$ cat config.mk
export PLATFORM = ihp-sg13g2
export DESIGN_NAME = pipe_ctrl
export DESIGN_NICKNAME = d
export VERILOG_FILES = /design/src/rtl/pipe_pkg.sv /design/src/rtl/pipe_wait_timer.sv /design/src/rtl/pipe_ctrl.sv
export SDC_FILE = /design/constraint.sdc
export NUM_CORES = 1
export LEC_CHECK = 0
export BUFFER_PORTS_ARGS = -buffer_cell sg13g2_buf_4
export CORE_MARGIN = 20
export CORE_UTILIZATION = 50
export CTS_CLUSTER_SIZE = 8
export DETAILED_ROUTE_END_ITERATION = 10
export GPL_TIMING_DRIVEN = 0
export HOLD_SLACK_MARGIN = 0.12
export PLACE_DENSITY = 0.79
export REMOVE_ABC_BUFFERS = 1
export SYNTH_ARGS = -nofsm -noshare
export SYNTH_HDL_FRONTEND = slang
export SYNTH_SLANG_ARGS = --single-unit
$ cat constraint.sdc
create_clock -name clk -period 1.29 [get_ports clk]
set_input_delay 0.129 -clock clk [delete_from_list [all_inputs] [get_ports clk]]
set_output_delay 0.129 -clock clk [all_outputs]
set_load 0.01 [all_outputs]
$ cat src/rtl/pipe_pkg.sv
// pipe_pkg: shared types and constants for the pipeline stall/flush sequencer.
// Holds the FSM state enum, the enable/flush control bundle, default timing
// constants and the RUN-state priority decode shared by RUN and MEM_WAIT release.
package pipe_pkg;

  typedef enum logic [1:0] {
    INIT     = 2'd0,
    RUN      = 2'd1,
    MEM_WAIT = 2'd2,
    ERR      = 2'd3
  } pipe_state_t;

  // Field order is MSB first: five enables, then four flushes.
  typedef struct packed {
    logic pc_en;
    logic ifid_en;
    logic idex_en;
    logic exmem_en;
    logic memwb_en;
    logic ifid_flush;
    logic idex_flush;
    logic exmem_flush;
    logic memwb_flush;
  } pipe_ctl_t;

  localparam int unsigned INIT_CYCLES_DEF = 2;
  localparam int unsigned MEM_TIMEOUT_DEF = 255;
  localparam int unsigned WAIT_W          = 16;
  localparam int unsigned INIT_W          = 4;

  // Canonical output patterns.
  localparam pipe_ctl_t CTL_INIT = 9'b00000_1111; // hold everything, bubble everything
  localparam pipe_ctl_t CTL_RUN  = 9'b11111_0000; // free-running pipeline
  localparam pipe_ctl_t CTL_WAIT = 9'b00001_0001; // freeze front, drain WB with bubbles
  localparam pipe_ctl_t CTL_ERR  = 9'b00000_0000; // dead pipeline until reset

  // RUN priority decode with the memory stall already excluded: a taken branch
  // kills IF/ID and ID/EX and overrides any load-use request; a load-use stall
  // holds PC and IF/ID and injects one bubble into ID/EX.
  function automatic pipe_ctl_t run_decode(input logic hzd_stall_n,
                                           input logic branch_taken);
    pipe_ctl_t c;
    c = CTL_RUN;
    if (branch_taken) begin
      c.ifid_flush = 1'b1;
      c.idex_flush = 1'b1;
    end else if (!hzd_stall_n) begin
      c.pc_en      = 1'b0;
      c.ifid_en    = 1'b0;
      c.idex_flush = 1'b1;
    end
    return c;
  endfunction

endpackage

$ cat src/rtl/pipe_wait_timer.sv
// pipe_wait_timer: 16-bit saturating data-memory wait counter.
// load_i sets the count to 1 (first wait cycle), inc_i advances it, clr_i
// returns it to 0. timeout_o is high while the count equals MEM_TIMEOUT.
module pipe_wait_timer
  import pipe_pkg::*;
#(
  parameter int unsigned MEM_TIMEOUT = MEM_TIMEOUT_DEF
) (
  input  logic clk,
  input  logic rst_n,
  input  logic load_i,
  input  logic inc_i,
  input  logic clr_i,
  output logic timeout_o
);

  localparam logic [WAIT_W-1:0] LIMIT = WAIT_W'(MEM_TIMEOUT);

  logic [WAIT_W-1:0] cnt_q, cnt_d;

  // Next count: clear wins, then load, then saturating increment.
  always_comb begin
    cnt_d = cnt_q;
    if (clr_i) begin
      cnt_d = '0;
    end else if (load_i) begin
      cnt_d = WAIT_W'(1);
    end else if (inc_i && (cnt_q != '1)) begin
      cnt_d = cnt_q + WAIT_W'(1);
    end
  end

  // Count register.
  always_ff @(posedge clk or negedge rst_n) begin
    if (!rst_n) begin
      cnt_q <= '0;
    end else begin
      cnt_q <= cnt_d;
    end
  end

  assign timeout_o = (cnt_q == LIMIT);

endmodule

$ cat src/rtl/pipe_ctrl.sv
// pipe_ctrl: stall/flush sequencer for the 5-stage RV32I pipeline.
// Combines load-use, branch-taken and data-memory handshake requests into
// per-register enable/flush controls, primes the pipeline after reset and
// latches a sticky bus error when a memory access times out.
// Optional build macro PIPE_PERF_EN adds stall_cnt / flush_cnt counters.
//
// Handshake: dmem_req/dmem_ready form a valid/ready pair; an access completes
// in the cycle both are high. In RUN, ready without req is ignored; req
// without ready freezes the front of the pipe until ready arrives.
module pipe_ctrl
  import pipe_pkg::*;
#(
  parameter int unsigned INIT_CYCLES = INIT_CYCLES_DEF,
  parameter int unsigned MEM_TIMEOUT = MEM_TIMEOUT_DEF,
  parameter int unsigned CNT_W       = 32
) (
  input  logic        clk,
  input  logic        rst_n,
  input  logic        hzd_stall_n,
  input  logic        branch_taken,
  input  logic        dmem_req,
  input  logic        dmem_ready,
  output logic        pc_en,
  output logic        ifid_en,
  output logic        idex_en,
  output logic        exmem_en,
  output logic        memwb_en,
  output logic        ifid_flush,
  output logic        idex_flush,
  output logic        exmem_flush,
  output logic        memwb_flush,
  output logic        bus_err,
  output pipe_state_t dbg_state
`ifdef PIPE_PERF_EN
  ,
  output logic [CNT_W-1:0] stall_cnt,
  output logic [CNT_W-1:0] flush_cnt
`endif
);

  localparam logic [INIT_W-1:0] INIT_LAST = INIT_W'(INIT_CYCLES);

  pipe_state_t       state_q, state_d;
  logic [INIT_W-1:0] init_q, init_d;
  logic              bus_err_q, bus_err_d;
  pipe_ctl_t         ctl;
  logic              branch_flush;
  logic              t_load, t_inc, t_clr, t_timeout;

  pipe_wait_timer #(
    .MEM_TIMEOUT (MEM_TIMEOUT)
  ) u_wait_timer (
    .clk       (clk),
    .rst_n     (rst_n),
    .load_i    (t_load),
    .inc_i     (t_inc),
    .clr_i     (t_clr),
    .timeout_o (t_timeout)
  );

  // Output decode and next-state logic from current state plus live inputs.
  always_comb begin
    ctl          = CTL_INIT;
    state_d      = state_q;
    init_d       = init_q;
    bus_err_d    = bus_err_q;
    branch_flush = 1'b0;
    t_load       = 1'b0;
    t_inc        = 1'b0;
    t_clr        = 1'b0;
    case (state_q)
      INIT: begin
        ctl = CTL_INIT;
        if (init_q == INIT_LAST) begin
          state_d = RUN;
          init_d  = '0;
        end else begin
          init_d = init_q + INIT_W'(1);
        end
      end
      RUN: begin
        if (dmem_req && !dmem_ready) begin
          ctl     = CTL_WAIT;
          state_d = MEM_WAIT;
          t_load  = 1'b1;
        end else begin
          ctl          = run_decode(hzd_stall_n, branch_taken);
          branch_flush = branch_taken;
        end
      end
      MEM_WAIT: begin
        if (dmem_ready) begin
          // Release cycle: replay whatever branch/load-use was frozen.
          ctl          = run_decode(hzd_stall_n, branch_taken);
          branch_flush = branch_taken;
          state_d      = RUN;
          t_clr        = 1'b1;
        end else begin
          ctl   = CTL_WAIT;
          t_inc = 1'b1;
          if (t_timeout) begin
            state_d   = ERR;
            bus_err_d = 1'b1;
          end
        end
      end
      ERR: begin
        ctl = CTL_ERR;
      end
      default: begin
        ctl     = CTL_INIT;
        state_d = INIT;
      end
    endcase
  end

  // State, init counter and sticky error register.
  always_ff @(posedge clk or negedge rst_n) begin
    if (!rst_n) begin
      state_q   <= INIT;
      init_q    <= '0;
      bus_err_q <= 1'b0;
    end else begin
      state_q   <= state_d;
      init_q    <= init_d;
      bus_err_q <= bus_err_d;
    end
  end

  assign pc_en       = ctl.pc_en;
  assign ifid_en     = ctl.ifid_en;
  assign idex_en     = ctl.idex_en;
  assign exmem_en    = ctl.exmem_en;
  assign memwb_en    = ctl.memwb_en;
  assign ifid_flush  = ctl.ifid_flush;
  assign idex_flush  = ctl.idex_flush;
  assign exmem_flush = ctl.exmem_flush;
  assign memwb_flush = ctl.memwb_flush;
  assign bus_err     = bus_err_q;
  assign dbg_state   = state_q;

`ifdef PIPE_PERF_EN
  logic [CNT_W-1:0] stall_q, flush_q;
  logic             perf_active;

  assign perf_active = (state_q == RUN) || (state_q == MEM_WAIT);

  // Performance counters: stalled-PC cycles and applied branch flushes.
  always_ff @(posedge clk or negedge rst_n) begin
    if (!rst_n) begin
      stall_q <= '0;
      flush_q <= '0;
    end else if (perf_active) begin
      if (!ctl.pc_en) stall_q <= stall_q + CNT_W'(1);
      if (branch_flush) flush_q <= flush_q + CNT_W'(1);
    end
  end

  assign stall_cnt = stall_q;
  assign flush_cnt = flush_q;
`else
  // CNT_W only sizes the optional counters.
  logic unused_cnt_w;
  assign unused_cnt_w = (CNT_W == 0);
`endif

endmodule

== Word-level counts from Yosys, hierarchy flattened ==
Index checks and enable logic that the tools add are counted.
W data, S select, Z words.

* Register bits: 23
* Bits in latches: 0
* RAM bits: 0
* ROM bits: 0
* Bits of input ports: 6
* Memories kept: 0

* Add/sub/neg operators: 2
* $mul: 0
* Divide/modulo/power cells: 0
* $lt $le $gt $ge: 0
* Eq/ne operators: 9
* Shift-type cells: 0
* Multiplexer cells: 23
* Bitwise logic cells: 1
* Reductions and logical operators: 8

{| class="wikitable"
|+ Operators with widths
! operator !! count
|-
| $mux W16 || 3
|-
| $pmux W9 S4 || 1
|-
| $mux W9 || 2
|-
| $add A16 B1 Y16 const B || 1
|-
| $eq A16 B8 Y1 const B || 1
|-
| $ne A16 B16 Y1 const B || 1
|-
| $mux W2 || 6
|-
| $mux W1 || 9
|-
| $pmux W2 S3 || 1
|-
| $reduce_bool A3 Y1 || 2
|-
| $add A4 B1 Y4 const B || 1
|-
| $eq A2 B2 Y1 const B || 2
|-
| $eq A4 B2 Y1 const B || 1
|-
| $mux W4 || 1
|-
| $ne A2 B2 Y1 const B || 2
|-
| $reduce_and A4 Y1 || 1
|-
| $ne A3 B3 Y1 const B || 1
|-
| $reduce_and A3 Y1 || 1
|-
| $eq A2 B1 Y1 const B || 1
|-
| $logic_and A1 B1 Y1 || 2
|-
| $logic_not A2 Y1 || 1
|-
| $logic_not A1 Y1 || 1
|-
| $not A1 Y1 || 1
|}

== Logic depth before layout (Yosys ltp) ==
Gate-level depths: netlist of run 1.

* Word-level depth: 6
* Gate-level depth with buffers: 6

== Hierarchy ==
A second synthesis of run 1 with hierarchy kept.

* Cells, all modules: 157
* Area total of the unflattened synthesis: 2505.7 µm²

{| class="wikitable"
|+ By module, submodules not included
! module !! times used !! cells an instance !! area each (µm²)
|-
| pipe_wait_timer || 1 || 104 || 1660.2
|-
| pipe_ctrl || 1 || 53 || 845.5
|}

== Least setup slack after synthesis of run 1 ==
Ideal clock, no wire load.

* Path type: register -> register
* Start point: register state_q[0] (netlist: dbg_state[0])
* End point: register u_wait_timer.cnt_q[6]
* Arrival: 0.984 ns
* Required time: 1.168 ns
* Path slack: 0.184 ns
* Stages on the path, launching flop included: 6
* Path buffers: 1
* Cells stage by stage: dfrbpq_1 -> buf_2 -> nand2b_2 -> nor4_1 -> nor2b_1 -> mux2_1

* Longest elaborated chain between the ends: 4

{| class="wikitable"
|+ Ends and longest elaborated chain
! item !! RTL line !! text
|-
| start: declaration || pipe_ctrl.sv:43 || <nowiki>pipe_state_t state_q, state_d;</nowiki>
|-
| start signal: assignment || pipe_ctrl.sv:124 || <nowiki>state_q <= state_d;</nowiki>
|-
| $eq A2 B1 Y1 or $eq A2 B2 Y1 (tied branches) || pipe_ctrl.sv:71 || <nowiki>case (state_q)</nowiki>
|-
| $mux W1 || pipe_ctrl.sv:71 ||
|-
| $mux W16 or $logic_and A1 B1 Y1 (tied branches) || pipe_wait_timer.sv:26, pipe_wait_timer.sv:28 ||
|-
| $mux W16 or $reduce_bool A3 Y1 (tied branches) || -- ||
|-
| end signal: assignment || pipe_wait_timer.sv:38 || <nowiki>cnt_q <= cnt_d;</nowiki>
|-
| end: declaration || pipe_wait_timer.sv:19 || <nowiki>logic [WAIT_W-1:0] cnt_q, cnt_d;</nowiki>
|}

Parallel ways exist; a longest one is shown, timed or not.
A chain may end at the register's enable or synchronous reset.

== Final worst setup path of run 1 ==
* Start point: register state_q[0] (netlist: dbg_state[0])
* End point: output port idex_flush

* Longest elaborated chain between the ends: 2

{| class="wikitable"
|+ Ends and longest elaborated chain
! item !! RTL line !! text
|-
| $eq A2 B2 Y1 (tied with other cells) || pipe_ctrl.sv:71 ||
|-
| $pmux W9 S4 * || pipe_ctrl.sv:71 ||
|-
| end: declaration || pipe_ctrl.sv:29 || <nowiki>output logic idex_flush,</nowiki>
|}

Mark *: on every way between the ends. The rest lies on a longest branch, timed or not.

==> results_tabular.tex, run 1 <==
\begin{tabular}{lr}
\hline
Metric & Value \\
\hline
\multicolumn{2}{l}{\textbf{Drt}} \\
\quad Detailed-router iteration count before antenna repair & 4 \\
\quad Via-to-Cell Ratio & 6.60 \\
\quad Wire length per cell after detailed routing & 23.3 µm \\
\quad DRC violations left & 0 \\
\quad Routed WL & 4.62 mm \\
\quad Remaining antenna violation count after routing & 0 \\
\quad Iteration-0 DRC Markers & 89 \\
\quad Count of vias placed by the detailed router & 1307 \\
\multicolumn{2}{l}{\textbf{Floorplan}} \\
\quad Full die area & 12100 µm² \\
\quad Die width & 110 µm \\
\quad Initial core utilization & 54.9\% \\
\quad Row count & 17 \\
\quad Core Footprint & 4470 µm² \\
\quad IO Count & 18 \\
\quad TAP cells & 0 \\
\quad DIE HEIGHT & 110 µm \\
\multicolumn{2}{l}{\textbf{Clock network}} \\
\quad \# clock sinks & 23 \\
\quad TritonCTS clock tree & done \\
\quad Number of buffers created by CTS & 5 \\
\quad CTS clock-pin slew for the worst setup and hold paths & 0.05 ns \\
\quad Root Buffer Master & sg13g2\_buf\_4 \\
\quad CTS H-tree depth & 2 \\
\quad Clock network latency to the later pin of the worst-skew pair & 0.19 ns \\
\quad Total of hold buffers inserted after clock tree synthesis & 0 \\
\quad Buffer levels on the longest clock path & 2 \\
\multicolumn{2}{l}{\textbf{Synth}} \\
\quad Post-synthesis average cell area & 15.1 µm² \\
\quad Biggest area contributors in the synthesized netlist & sg13g2\_dfrbpq\_1 (46\%), sg13g2\_o21ai\_1 (6.3\%), sg13g2\_nand2\_1 (4.4\%) \\
\quad Synthesis Warnings & 1 \\
\quad Commonest register cell after synthesis & sg13g2\_dfrbpq\_1 \\
\quad Area leader, netlist & sg13g2\_dfrbpq\_1 \\
\quad Distinct cell type count after synthesis & 29 \\
\quad Cell area after technology mapping & 2450 µm² \\
\quad FF+latch count, synth & 23 \\
\quad Share of the yosys chip area belonging to registers & 45.9\% \\
\quad Instance count of the mapped netlist & 163 \\
\quad Portion of synthesized cell area occupied by the leading cell type & 45.9\% \\
\multicolumn{2}{l}{\textbf{Critical path}} \\
\quad Cell type of the slowest stage on the worst timing path & sg13g2\_dfrbpq\_1 \\
\quad Crit Path Category & reg2out \\
\quad Req. time, crit path & 1.16 ns \\
\quad CP max stage delay & 0.21 ns \\
\quad Startpoint type of the worst setup path & flip-flop \\
\quad Max Fanout on Critical Path & 8 \\
\quad Cell mode on critical path & sg13g2\_buf\_4 \\
\quad Cell-by-cell trace of the critical path & buf\_4 > xor2\_1 > a22oi\_1 > buf\_1 > inv\_1 > a21o\_1 > buf\_4 \\
\quad Arrival time at the worst endpoint & 1.10 ns \\
\quad Worst setup EP type & output port \\
\multicolumn{2}{l}{\textbf{Timing}} \\
\quad Max\_slew headroom & 89.8\% \\
\quad Slew Limit Fails & 0 \\
\quad Max-fanout violation count & 0 \\
\quad Highest achievable clock rate & 811 MHz \\
\quad Ratio of final minimum period to clock period & 95.5\% \\
\quad Number of hold violations in the final report & 0 \\
\quad Setup slack after layout & 0.0576 ns \\
\quad Transition time at the pin with the least slew margin & 0.257 ns \\
\quad Final min period & 1.23 ns \\
\quad Post-route clock skew & 0.00749 ns \\
\quad Worst Hold Margin & 0.160 ns \\
\quad Final setup viols & 0 \\
\quad Setup repair after global routing missed its margin & yes \\
\multicolumn{2}{l}{\textbf{Placed design}} \\
\quad Detailed placement HPWL & 3.56 mm \\
\quad Final Wtd Congestion & 0.555 \\
\quad Count of placed standard cells including taps & 183 \\
\quad Count of input and output buffers & 17 \\
\quad Worst slack after detailed placement & -0.0941 ns \\
\multicolumn{2}{l}{\textbf{Final layout}} \\
\quad Synth-to-layout area growth & 18.3\% \\
\quad Fraction of layout cells with a size suffix above 1 & 16.7\% \\
\quad Antenna cells & 0 \\
\quad Number of nets at the end of the flow & 205 \\
\quad Final cell count without fillers & 198 \\
\multicolumn{2}{l}{\textbf{Global route}} \\
\quad Maximum number of pins on one net before global-route repair & 9 \\
\quad Overflow after GRT & 0 \\
\quad Number of antenna violations at the first check in global routing & 0 \\
\quad Global-route wire length before repair & 7.64 mm \\
\quad Via count of the first global-routing pass & 1264 \\
\quad GRT Total Usage & 5.54\% \\
\multicolumn{2}{l}{\textbf{Power}} \\
\quad Static Leak & 114 nW \\
\quad PD cells & 445 nW/µm² \\
\quad Design Power & 1.29 mW \\
\quad Maximum VDD drop & 3.73 mV \\
\multicolumn{2}{l}{\textbf{Run}} \\
\quad Max-cap violations & 0 \\
\multicolumn{2}{l}{\textbf{Outcome}} \\
\quad Outcome & finished clean \\
\multicolumn{2}{l}{\textbf{Min path}} \\
\quad HP Class & in2reg \\
\hline
\end{tabular}
flip-flops by register name, summed over array words and instances, names as in the netlist:
signal              flops
bus_err                 1
u_wait_timer.cnt_q     16
dbg_state               2
init_q                  4
logic make-up (layout without fill, tap and decap cells):
kind of cell,after synthesis,after routing,synth area share (%)
AND/OR/NAND/NOR,79,79,31.1
AO/OA/AOI/OAI,36,36,14.3
flip-flops,23,23,45.9
buffers and inverters,19,54,4.95
XOR/XNOR,5,5,2.96
multiplexers,1,1,0.739
cells in the final DEF (no fill, tap or decap), types with 5 or more instances in the layout:
master	Yosys	layout
sg13g2_a21oi_1	11	11
sg13g2_and2_1	6	6
sg13g2_buf_1	4	13
sg13g2_buf_4	0	25
sg13g2_dfrbpq_1	23	22
sg13g2_inv_1	12	13
sg13g2_nand2_1	15	15
sg13g2_nand3_1	10	10
sg13g2_nand4_1	7	7
sg13g2_nor2_1	6	6
sg13g2_nor2b_1	6	5
sg13g2_nor3_1	8	8
sg13g2_o21ai_1	17	17
through the flow:
stage	utilization (%)	setup TNS [ns]	area, µm²
detailed placement	60.8	-0.146	2720
finish	64.9	0	2900
global placement	59.1	0	2650
global route	64.9	-0.0210	2900
floorplan	-	0	2400
CTS	62.8	0	2810
power breakdown:
part	internal (mW)	switching (mW)	total, mW
Clock	0.145	0.154	0.299
Combinational	0.0137	0.0220	0.0357
Sequential	0.951	0.00565	0.956
cell usage after synthesis, types with 5 or more instances:
master,number
sg13g2_o21ai_1,17
sg13g2_nand4_1,7
sg13g2_nand3_1,10
sg13g2_inv_1,12
sg13g2_nor2_1,6
sg13g2_dfrbpq_1,23
sg13g2_nor3_1,8
sg13g2_nor2b_1,6
sg13g2_nand2_1,15
sg13g2_a21oi_1,11
sg13g2_and2_1,6
sg13g2_nor4_1,5
what timing repair did:
item	4_1_cts	5_1_grt
pin swaps	2	5
gates cloned	0	0
setup buffers	1	8
gates resized for setup	3	6
endpoints found under the setup margin	9	12
worst paths after layout:
path | startpoint | slack (ns) | depth (start not counted) | endpoint
max in group asynchronous | rst_n | 0.52 | 4 | u_wait_timer.cnt_q[13]
hold reg to reg | init_q[3] | 0.29 | 1 | init_q[3]
setup reg to reg | dbg_state[0] | 0.14 | 6 | u_wait_timer.cnt_q[10]
setup / recovery | dbg_state[0] | 0.06 | 7 | idex_flush
min in group asynchronous | rst_n | 0.26 | 2 | u_wait_timer.cnt_q[8]
hold / removal | dmem_req | 0.16 | 3 | dbg_state[1]
metal layers:
metal / GRT usage, % / share of wire [%] / wire length (µm)
Metal5: 0 / 0 / 0
Metal3: 8.71 / 46 / 2130
Metal2: 14.0 / 50 / 2320
Metal4: 0.118 / 3.7 / 170
area by class of cell:
type / instances / area (µm²)
repair buffers: 36 / 412
fillers: 225 / 1570
clock inverters: 1 / 5.44
multi-input cells: 121 / 1220
flip-flops and latches: 23 / 1130
inverters: 12 / 65.3
clock buffers: 5 / 72.6
critical path, delay by kind of cell (launching register included):
family	cells	cell delay, ns
buffers and inverters	4	0.38
DFF	1	0.21
AOI/OAI and AO/OA	2	0.20
xor gates and xnor gates	1	0.12
(Power assumes the default switching activity.)
==> run 2, diff against run 1 <==
==> constraint.sdc (replaced) <==
create_clock -name clk -period 1.2 [get_ports clk]
set_input_delay 0.12 -clock clk [delete_from_list [all_inputs] [get_ports clk]]
set_output_delay 0.12 -clock clk [all_outputs]
set_load 0.01 [all_outputs]
==> results_tabular.tex, run 2 (synthesized netlist as in run 1, its figures left out) <==
\begin{tabular}{lr}
\hline
Metric & Value \\
\hline
\multicolumn{2}{l}{\textbf{Outcome}} \\
\quad Outcome & finished clean (unchanged) \\
\multicolumn{2}{l}{\textbf{Power}} \\
\quad Clock power share & 23.2\% (about the same) \\
\quad Cell internal pwr & 1.19 mW (was 1.11 mW) \\
\quad Portion of total power attributed to combinational logic & 2.8\% (about the same) \\
\quad Design Power & 1.39 mW (was 1.29 mW) \\
\quad Static Leak & 107 nW (was 114 nW) \\
\quad Relative contribution of sequential cells to total power & 74.0\% (was 74.1\%) \\
\quad PD cells & 450 nW/µm² (was 445 nW/µm²) \\
\quad Maximum VDD drop & 6.19 mV (was 3.73 mV) \\
\quad Net switching component of the power & 196 µW (was 182 µW) \\
\quad Net switching fraction of the power & 14.1\% (about the same) \\
\multicolumn{2}{l}{\textbf{Floorplan}} \\
\quad DIE HEIGHT & 110 µm (unchanged) \\
\quad Core Footprint & 4470 µm² (unchanged) \\
\quad Row count & 17 (unchanged) \\
\quad Initial core utilization & 54.9\% (unchanged) \\
\quad Full die area & 12100 µm² (unchanged) \\
\quad Die width & 110 µm (unchanged) \\
\quad IO Count & 18 (unchanged) \\
\quad TAP cells & 0 (unchanged) \\
\multicolumn{2}{l}{\textbf{Drt}} \\
\quad Remaining antenna violation count after routing & 0 (unchanged) \\
\quad DRC violations left & 0 (unchanged) \\
\quad Routed WL & 5.04 mm (was 4.62 mm) \\
\quad Via-to-Cell Ratio & 6.60 (about the same) \\
\quad Detailed-router iteration count before antenna repair & 4 (unchanged) \\
\quad Wire length per cell after detailed routing & 23.6 µm (was 23.3 µm) \\
\quad Count of vias placed by the detailed router & 1412 (was 1307) \\
\quad Iteration-0 DRC Markers & 64 (was 89) \\
\multicolumn{2}{l}{\textbf{Timing}} \\
\quad Transition time at the pin with the least slew margin & 0.251 ns (was 0.257 ns) \\
\quad Setup repair after global routing missed its margin & yes (unchanged) \\
\quad Final min period & 1.18 ns \\
\quad Final setup viols & 0 (unchanged) \\
\quad Max-fanout violation count & 0 (unchanged) \\
\quad Number of hold violations in the final report & 0 (unchanged) \\
\quad Post-route clock skew & 0.00582 ns (was 0.00749 ns) \\
\quad Slew Limit Fails & 0 (unchanged) \\
\quad Max\_slew headroom & 90.0\% (was 89.8\%) \\
\quad Total Negative Setup Slacks & 0 ns (unchanged) \\
\quad Highest achievable clock rate & 848 MHz \\
\quad Ratio of final minimum period to clock period & 98.2\% \\
\quad Setup slack after layout & 0.0214 ns (was 0.0576 ns) \\
\multicolumn{2}{l}{\textbf{Final layout}} \\
\quad Layout Cell Area excl Fill & 3090 µm² (was 2900 µm²) \\
\quad Biggest register & u\_wait\_timer.cnt\_q (unchanged) \\
\quad Layout Utilization & 69.1\% (was 64.9\%) \\
\quad Most common cell after layout, fill and taps aside & sg13g2\_buf\_1 (was sg13g2\_buf\_4) \\
\quad Max FFs per register & 16 (unchanged) \\
\quad Synth-to-layout area growth & 25.9\% (was 18.3\%) \\
\quad Antenna cells & 0 (unchanged) \\
\quad Fraction of layout cells with a size suffix above 1 & 19.2\% (was 16.7\%) \\
\quad Number of nets at the end of the flow & 221 (was 205) \\
\quad Commonest cells after routing, fill and taps aside & sg13g2\_buf\_1 (27), sg13g2\_buf\_4 (21), sg13g2\_dfrbpq\_1 (19) (was sg13g2\_buf\_4 (25), sg13g2\_dfrbpq\_1 (22), sg13g2\_o21ai\_1 (17)) \\
\multicolumn{2}{l}{\textbf{Critical path}} \\
\quad Worst setup EP type & output port (unchanged) \\
\quad Cell type of the slowest stage on the worst timing path & sg13g2\_dfrbpq\_2 (was sg13g2\_dfrbpq\_1) \\
\quad Cell mode on critical path & sg13g2\_buf\_8 (was sg13g2\_buf\_4) \\
\quad Startpoint type of the worst setup path & flip-flop (unchanged) \\
\quad Max Fanout on Critical Path & 5 (was 8) \\
\quad Arrival time at the worst endpoint & 1.06 ns (was 1.10 ns) \\
\quad Req. time, crit path & 1.08 ns (was 1.16 ns) \\
\quad Crit Path Category & reg2out (unchanged) \\
\quad CP max stage delay & 0.21 ns (about the same) \\
\quad Cell-by-cell trace of the critical path & buf\_8 > xor2\_1 > a22oi\_1 > o21ai\_1 > a21o\_1 > buf\_8 (was buf\_4 > xor2\_1 > a22oi\_1 > buf\_1 > inv\_1 > a21o\_1 > buf\_4) \\
\multicolumn{2}{l}{\textbf{Clock network}} \\
\quad Number of buffers created by CTS & 5 (unchanged) \\
\quad TritonCTS clock tree & done (unchanged) \\
\quad Buffer levels on the longest clock path & 2 (unchanged) \\
\quad Total of hold buffers inserted after clock tree synthesis & 0 (unchanged) \\
\quad CTS H-tree depth & 2 (unchanged) \\
\quad Clock network latency to the later pin of the worst-skew pair & 0.19 ns (about the same) \\
\quad \# clock sinks & 23 (unchanged) \\
\quad CTS clock-pin slew for the worst setup and hold paths & 0.05 ns (about the same) \\
\quad Root Buffer Master & sg13g2\_buf\_4 (unchanged) \\
\multicolumn{2}{l}{\textbf{Min path}} \\
\quad HP Class & in2reg (unchanged) \\
\multicolumn{2}{l}{\textbf{Global route}} \\
\quad Global-route wire length before repair & 7.92 mm (was 7.64 mm) \\
\quad Overflow after GRT & 0 (unchanged) \\
\quad Maximum number of pins on one net before global-route repair & 9 (unchanged) \\
\quad Via count of the first global-routing pass & 1328 (was 1264) \\
\quad Number of antenna violations at the first check in global routing & 0 (unchanged) \\
\quad GRT Total Usage & 5.74\% (was 5.54\%) \\
\multicolumn{2}{l}{\textbf{Run}} \\
\quad Max-cap violations & 0 (unchanged) \\
\multicolumn{2}{l}{\textbf{Placed design}} \\
\quad Final Wtd Congestion & 0.555 (unchanged) \\
\quad DP Area & 2720 µm² (unchanged) \\
\quad Worst slack after detailed placement & -0.184 ns (was -0.0941 ns) \\
\quad Count of input and output buffers & 17 (unchanged) \\
\quad Detailed placement HPWL & 3.56 mm (unchanged) \\
\hline
\end{tabular}
-- run 2: power by group through the flow --
stage | Clock, mW | Sequential, mW | Combinational [mW]
final | 0.322 | 1.03 | 0.0391
after global placement | 0 | 1.04 | 0.0320
after global routing | 0.356 | 1.03 | 0.0434
after detailed placement | 0 | 1.04 | 0.0380
after CTS | 0.331 | 1.03 | 0.0384
after floorplan | 0 | 1.04 | 0.00841
-- run 2: metrics by stage --
stage / hold WS, ns / cells
2_1_floorplan: 0.202 / 156
3_3_place_gp: 0.271 / 173
3_5_place_dp: 0.276 / 183
4_1_cts: 0.138 / 200
5_1_grt: 0.160 / 214
6_report: 0.152 / 214
-- run 2: worst paths after layout --
path,startpoint,endpoint,slack [ns],cells past startpoint
worst max-delay path,dbg_state[0],idex_flush,0.02,6
worst min-delay path,dmem_req,dbg_state[1],0.15,3
worst max register to register,u_wait_timer.cnt_q[12],u_wait_timer.cnt_q[8],0.06,5
worst min register to register,init_q[3],init_q[3],0.29,1
max in group asynchronous,rst_n,u_wait_timer.cnt_q[13],0.44,4
min in group asynchronous,rst_n,u_wait_timer.cnt_q[8],0.25,2
-- run 2: area by class of cell --
cell class | instances | area, µm²
Timing Repair Buffer | 52 | 582
Clock inverter | 1 | 5.44
Fill cell | 211 | 1380
Multi-Input combinational cell | 121 | 1230
Inverter | 12 | 67.1
Clock buffer | 5 | 72.6
Sequential cell | 23 | 1130
-- run 2: critical path: cells and delay by family, from the launching register on --
kind / cells / cell delay (ns)
AO/OA/AOI/OAI: 3 / 0.38
buffers and inverters: 2 / 0.16
flip-flops: 1 / 0.21
XOR/XNOR: 1 / 0.12
-- run 2: timing repair --
item | 4_1_cts | 5_1_grt
setup buffers | 11 | 15
endpoints found under the setup margin | 16 | 18
pin swaps | 5 | 6
resized for setup | 11 | 10
-- run 2: per-layer routing --
metal   global-route usage, %  routed length [µm]
Metal3                   9.07                2230
Metal2                   14.3                2470
Metal5                      0                   0
Metal4                  0.236                 335
==> run 3, diff against run 2 <==
--- a/config.mk
+++ b/config.mk
@@ -8,10 +8,12 @@
 export BUFFER_PORTS_ARGS = -buffer_cell sg13g2_buf_4
 export CORE_MARGIN = 20
 export CORE_UTILIZATION = 50
+export CTS_BUF_LIST = sg13g2_buf_8
 export CTS_CLUSTER_SIZE = 8
 export DETAILED_ROUTE_END_ITERATION = 10
 export GPL_TIMING_DRIVEN = 0
 export HOLD_SLACK_MARGIN = 0.12
+export MAX_ROUTING_LAYER = Metal4
 export PLACE_DENSITY = 0.79
 export REMOVE_ABC_BUFFERS = 1
 export SYNTH_ARGS = -nofsm -noshare
==> results_tabular.tex, run 3 (synthesized netlist as in run 1, its figures left out) <==
\begin{tabular}{lr}
\hline
Metric & Value \\
\hline
\multicolumn{2}{l}{\textbf{Run}} \\
\quad Max-cap violations & 0 (unchanged) \\
\multicolumn{2}{l}{\textbf{Timing}} \\
\quad Slew Limit Fails & 0 (unchanged) \\
\quad Max\_slew headroom & 90.6\% (was 90.0\%) \\
\quad Max-fanout violation count & 0 (unchanged) \\
\quad Number of hold violations in the final report & 0 (unchanged) \\
\quad Post-route clock skew & 0.00318 ns (was 0.00582 ns) \\
\quad Transition time at the pin with the least slew margin & 0.235 ns (was 0.251 ns) \\
\quad Final min period & 1.14 ns (was 1.18 ns) \\
\quad Highest achievable clock rate & 879 MHz (was 848 MHz) \\
\quad Setup slack after layout & 0.0623 ns (was 0.0214 ns) \\
\quad Total Negative Setup Slacks & 0 ns (unchanged) \\
\quad Worst Hold Margin & 0.201 ns (was 0.152 ns) \\
\quad Ratio of final minimum period to clock period & 94.8\% (was 98.2\%) \\
\quad Final setup viols & 0 (unchanged) \\
\multicolumn{2}{l}{\textbf{Drt}} \\
\quad Routed WL & 4.71 mm (was 5.04 mm) \\
\quad DRC violations left & 0 (unchanged) \\
\quad Metal3 routed wirelength & 2.17 mm (was 2.23 mm) \\
\quad WL Metal4 & 275 µm (was 335 µm) \\
\quad Count of vias placed by the detailed router & 1327 (was 1412) \\
\quad Via-to-Cell Ratio & 6.67 (was 6.60) \\
\quad Length of routed wiring on Metal2 & 2.27 mm (was 2.47 mm) \\
\quad Wire length per cell after detailed routing & 23.7 µm (was 23.6 µm) \\
\quad Remaining antenna violation count after routing & 0 (unchanged) \\
\quad Iteration-0 DRC Markers & 91 (was 64) \\
\quad Detailed-router iteration count before antenna repair & 4 (unchanged) \\
\multicolumn{2}{l}{\textbf{Final layout}} \\
\quad Number of nets at the end of the flow & 206 (was 221) \\
\quad Antenna cells & 0 (unchanged) \\
\quad Synth-to-layout area growth & 21.8\% (was 25.9\%) \\
\quad Layout Cell Area excl Fill & 2990 µm² (was 3090 µm²) \\
\quad Layout Utilization & 66.9\% (was 69.1\%) \\
\quad Commonest cells after routing, fill and taps aside & sg13g2\_dfrbpq\_1 (20), sg13g2\_buf\_4 (19), sg13g2\_o21ai\_1 (17) (was sg13g2\_buf\_1 (27), sg13g2\_buf\_4 (21), sg13g2\_dfrbpq\_1 (19)) \\
\quad Final cell count without fillers & 199 (was 214) \\
\quad Fraction of layout cells with a size suffix above 1 & 18.6\% (was 19.2\%) \\
\quad Max FFs per register & 16 (unchanged) \\
\quad Most common cell after layout, fill and taps aside & sg13g2\_dfrbpq\_1 (was sg13g2\_buf\_1) \\
\quad Filler instances & 221 (was 211) \\
\quad Biggest register & u\_wait\_timer.cnt\_q (unchanged) \\
\multicolumn{2}{l}{\textbf{Power}} \\
\quad PD cells & 526 nW/µm² (was 450 nW/µm²) \\
\quad Maximum VDD drop & 4.13 mV (was 6.19 mV) \\
\quad Design Power & 1.57 mW (was 1.39 mW) \\
\quad Static Leak & 111 nW (was 107 nW) \\
\multicolumn{2}{l}{\textbf{Critical path}} \\
\quad Cell class contributing the biggest share of worst-path delay & buffers and inverters (was compound AO/OA/AOI/OAI gates) \\
\quad End of the worst register-to-register path & u\_wait\_timer.cnt\_q[7] (was u\_wait\_timer.cnt\_q[8]) \\
\quad Crit Path Category & reg2out (unchanged) \\
\quad Number of buffer and inverter instances along the worst setup path & 4 (was 2) \\
\quad Reg2reg start & u\_wait\_timer.cnt\_q[12] (unchanged) \\
\quad Worst setup EP type & output port (unchanged) \\
\quad Arrival time at the worst endpoint & 1.02 ns (was 1.06 ns) \\
\quad Req. time, crit path & 1.08 ns (about the same) \\
\quad CP max stage delay & 0.20 ns (was 0.21 ns) \\
\quad Startpoint type of the worst setup path & flip-flop (unchanged) \\
\quad Setup slack, reg-to-reg & 0.07 ns (was 0.06 ns) \\
\quad Depth of the worst register-to-register path & 5 (unchanged) \\
\quad Cell-by-cell trace of the critical path & buf\_8 > xor2\_1 > a22oi\_1 > buf\_1 > inv\_1 > a21o\_1 > buf\_4 (was buf\_8 > xor2\_1 > a22oi\_1 > o21ai\_1 > a21o\_1 > buf\_8) \\
\quad Cell type of the slowest stage on the worst timing path & sg13g2\_dfrbpq\_2 (unchanged) \\
\quad Max Fanout on Critical Path & 8 (was 5) \\
\multicolumn{2}{l}{\textbf{Global route}} \\
\quad Global-route wire length before repair & 7.80 mm (was 7.92 mm) \\
\quad Number of antenna violations at the first check in global routing & 0 (unchanged) \\
\quad Overflow after GRT & 0 (unchanged) \\
\quad GRT Total Usage & 7.94\% (was 5.74\%) \\
\quad Via count of the first global-routing pass & 1282 (was 1328) \\
\quad Maximum number of pins on one net before global-route repair & 9 (unchanged) \\
\multicolumn{2}{l}{\textbf{Outcome}} \\
\quad Outcome & finished clean (unchanged) \\
\multicolumn{2}{l}{\textbf{Clock network}} \\
\quad \# clock sinks & 23 (unchanged) \\
\quad TritonCTS clock tree & done (unchanged) \\
\quad CTS H-tree depth & 2 (unchanged) \\
\quad Root Buffer Master & sg13g2\_buf\_8 (was sg13g2\_buf\_4) \\
\quad CTS clock-pin slew for the worst setup and hold paths & 0.03 ns (was 0.05 ns) \\
\quad Clock network latency to the later pin of the worst-skew pair & 0.14 ns (was 0.19 ns) \\
\quad Number of buffers created by CTS & 5 (unchanged) \\
\quad Buffer levels on the longest clock path & 2 (unchanged) \\
\quad Total of hold buffers inserted after clock tree synthesis & 0 (unchanged) \\
\multicolumn{2}{l}{\textbf{Floorplan}} \\
\quad TAP cells & 0 (unchanged) \\
\quad Full die area & 12100 µm² (unchanged) \\
\quad Row count & 17 (unchanged) \\
\quad Initial core utilization & 54.9\% (unchanged) \\
\quad DIE HEIGHT & 110 µm (unchanged) \\
\quad Die width & 110 µm (unchanged) \\
\quad IO Count & 18 (unchanged) \\
\quad Core Footprint & 4470 µm² (unchanged) \\
\multicolumn{2}{l}{\textbf{Placed design}} \\
\quad DP Area & 2720 µm² (unchanged) \\
\quad Count of input and output buffers & 17 (unchanged) \\
\quad Count of placed standard cells including taps & 183 (unchanged) \\
\quad Final Wtd Congestion & 0.695 (was 0.555) \\
\quad Detailed placement HPWL & 3.56 mm (unchanged) \\
\quad Worst slack after detailed placement & -0.184 ns (unchanged) \\
\multicolumn{2}{l}{\textbf{Min path}} \\
\quad Terminating pin of the worst hold path & dbg\_state[1] (unchanged) \\
\quad Hold depth & 3 (unchanged) \\
\quad Critical hold path startpoint & dmem\_req (unchanged) \\
\quad HP Class & in2reg (unchanged) \\
\hline
\end{tabular}
-- run 3: changes by cell type in the layout (fill, tap and decap cells not counted), sizes merged --
cell,previous run,this run
buf,57,42
-- run 3: worst min-delay path, stage by stage --
cell and delay (ns):
sg13g2_buf_4 0.06, sg13g2_a21oi_1 0.07, sg13g2_o21ai_1 0.05
-- run 3: timing repair --
action,4_1_cts,5_1_grt
pin swaps,3,5
hold endpoints to repair,0,0
setup buffers,3,7
setup endpoints to repair,14,14
gates cloned,0,0
gates resized for setup,8,6
-- run 3: power breakdown --
| group | switching, mW | internal, mW |
|---|---|---|
| sequential | 0.00618 | 1.03 |
| combinational | 0.0233 | 0.0147 |
| clock | 0.191 | 0.310 |
-- run 3: worst max-delay path by stage --
stage / startpoint / endpoint / cells past startpoint
6_report: dbg_state[1] / idex_flush / 7
5_1_grt: u_wait_timer.cnt_q[5] / dbg_state[0] / 5
4_1_cts: dbg_state[0] / idex_flush / 6
3_5_place_dp: dbg_state[1] / u_wait_timer.cnt_q[6] / 6
3_3_place_gp: dbg_state[1] / u_wait_timer.cnt_q[6] / 4
2_1_floorplan: dbg_state[1] / u_wait_timer.cnt_q[6] / 4
-- run 3: area by class of cell --
class / count / area (µm²) / area share, %
clock buffers: 5 / 118 / 3.94
clock inverters: 1 / 5.44 / 0.182
inverters: 12 / 65.3 / 2.18
multi-input cells: 121 / 1220 / 41.0
flip-flops and latches: 23 / 1130 / 37.9
repair buffers: 37 / 445 / 14.9
-- run 3: layer usage --
layer / vias to the layer above / part of all wire (%) / GRT usage [%]
Metal1: 672 / - / -
Metal2: 597 / 48 / 14.7
Metal3: 58 / 46 / 8.74
Metal4: 0 / 5.8 / 0.118
Metal5: - / 0 / -
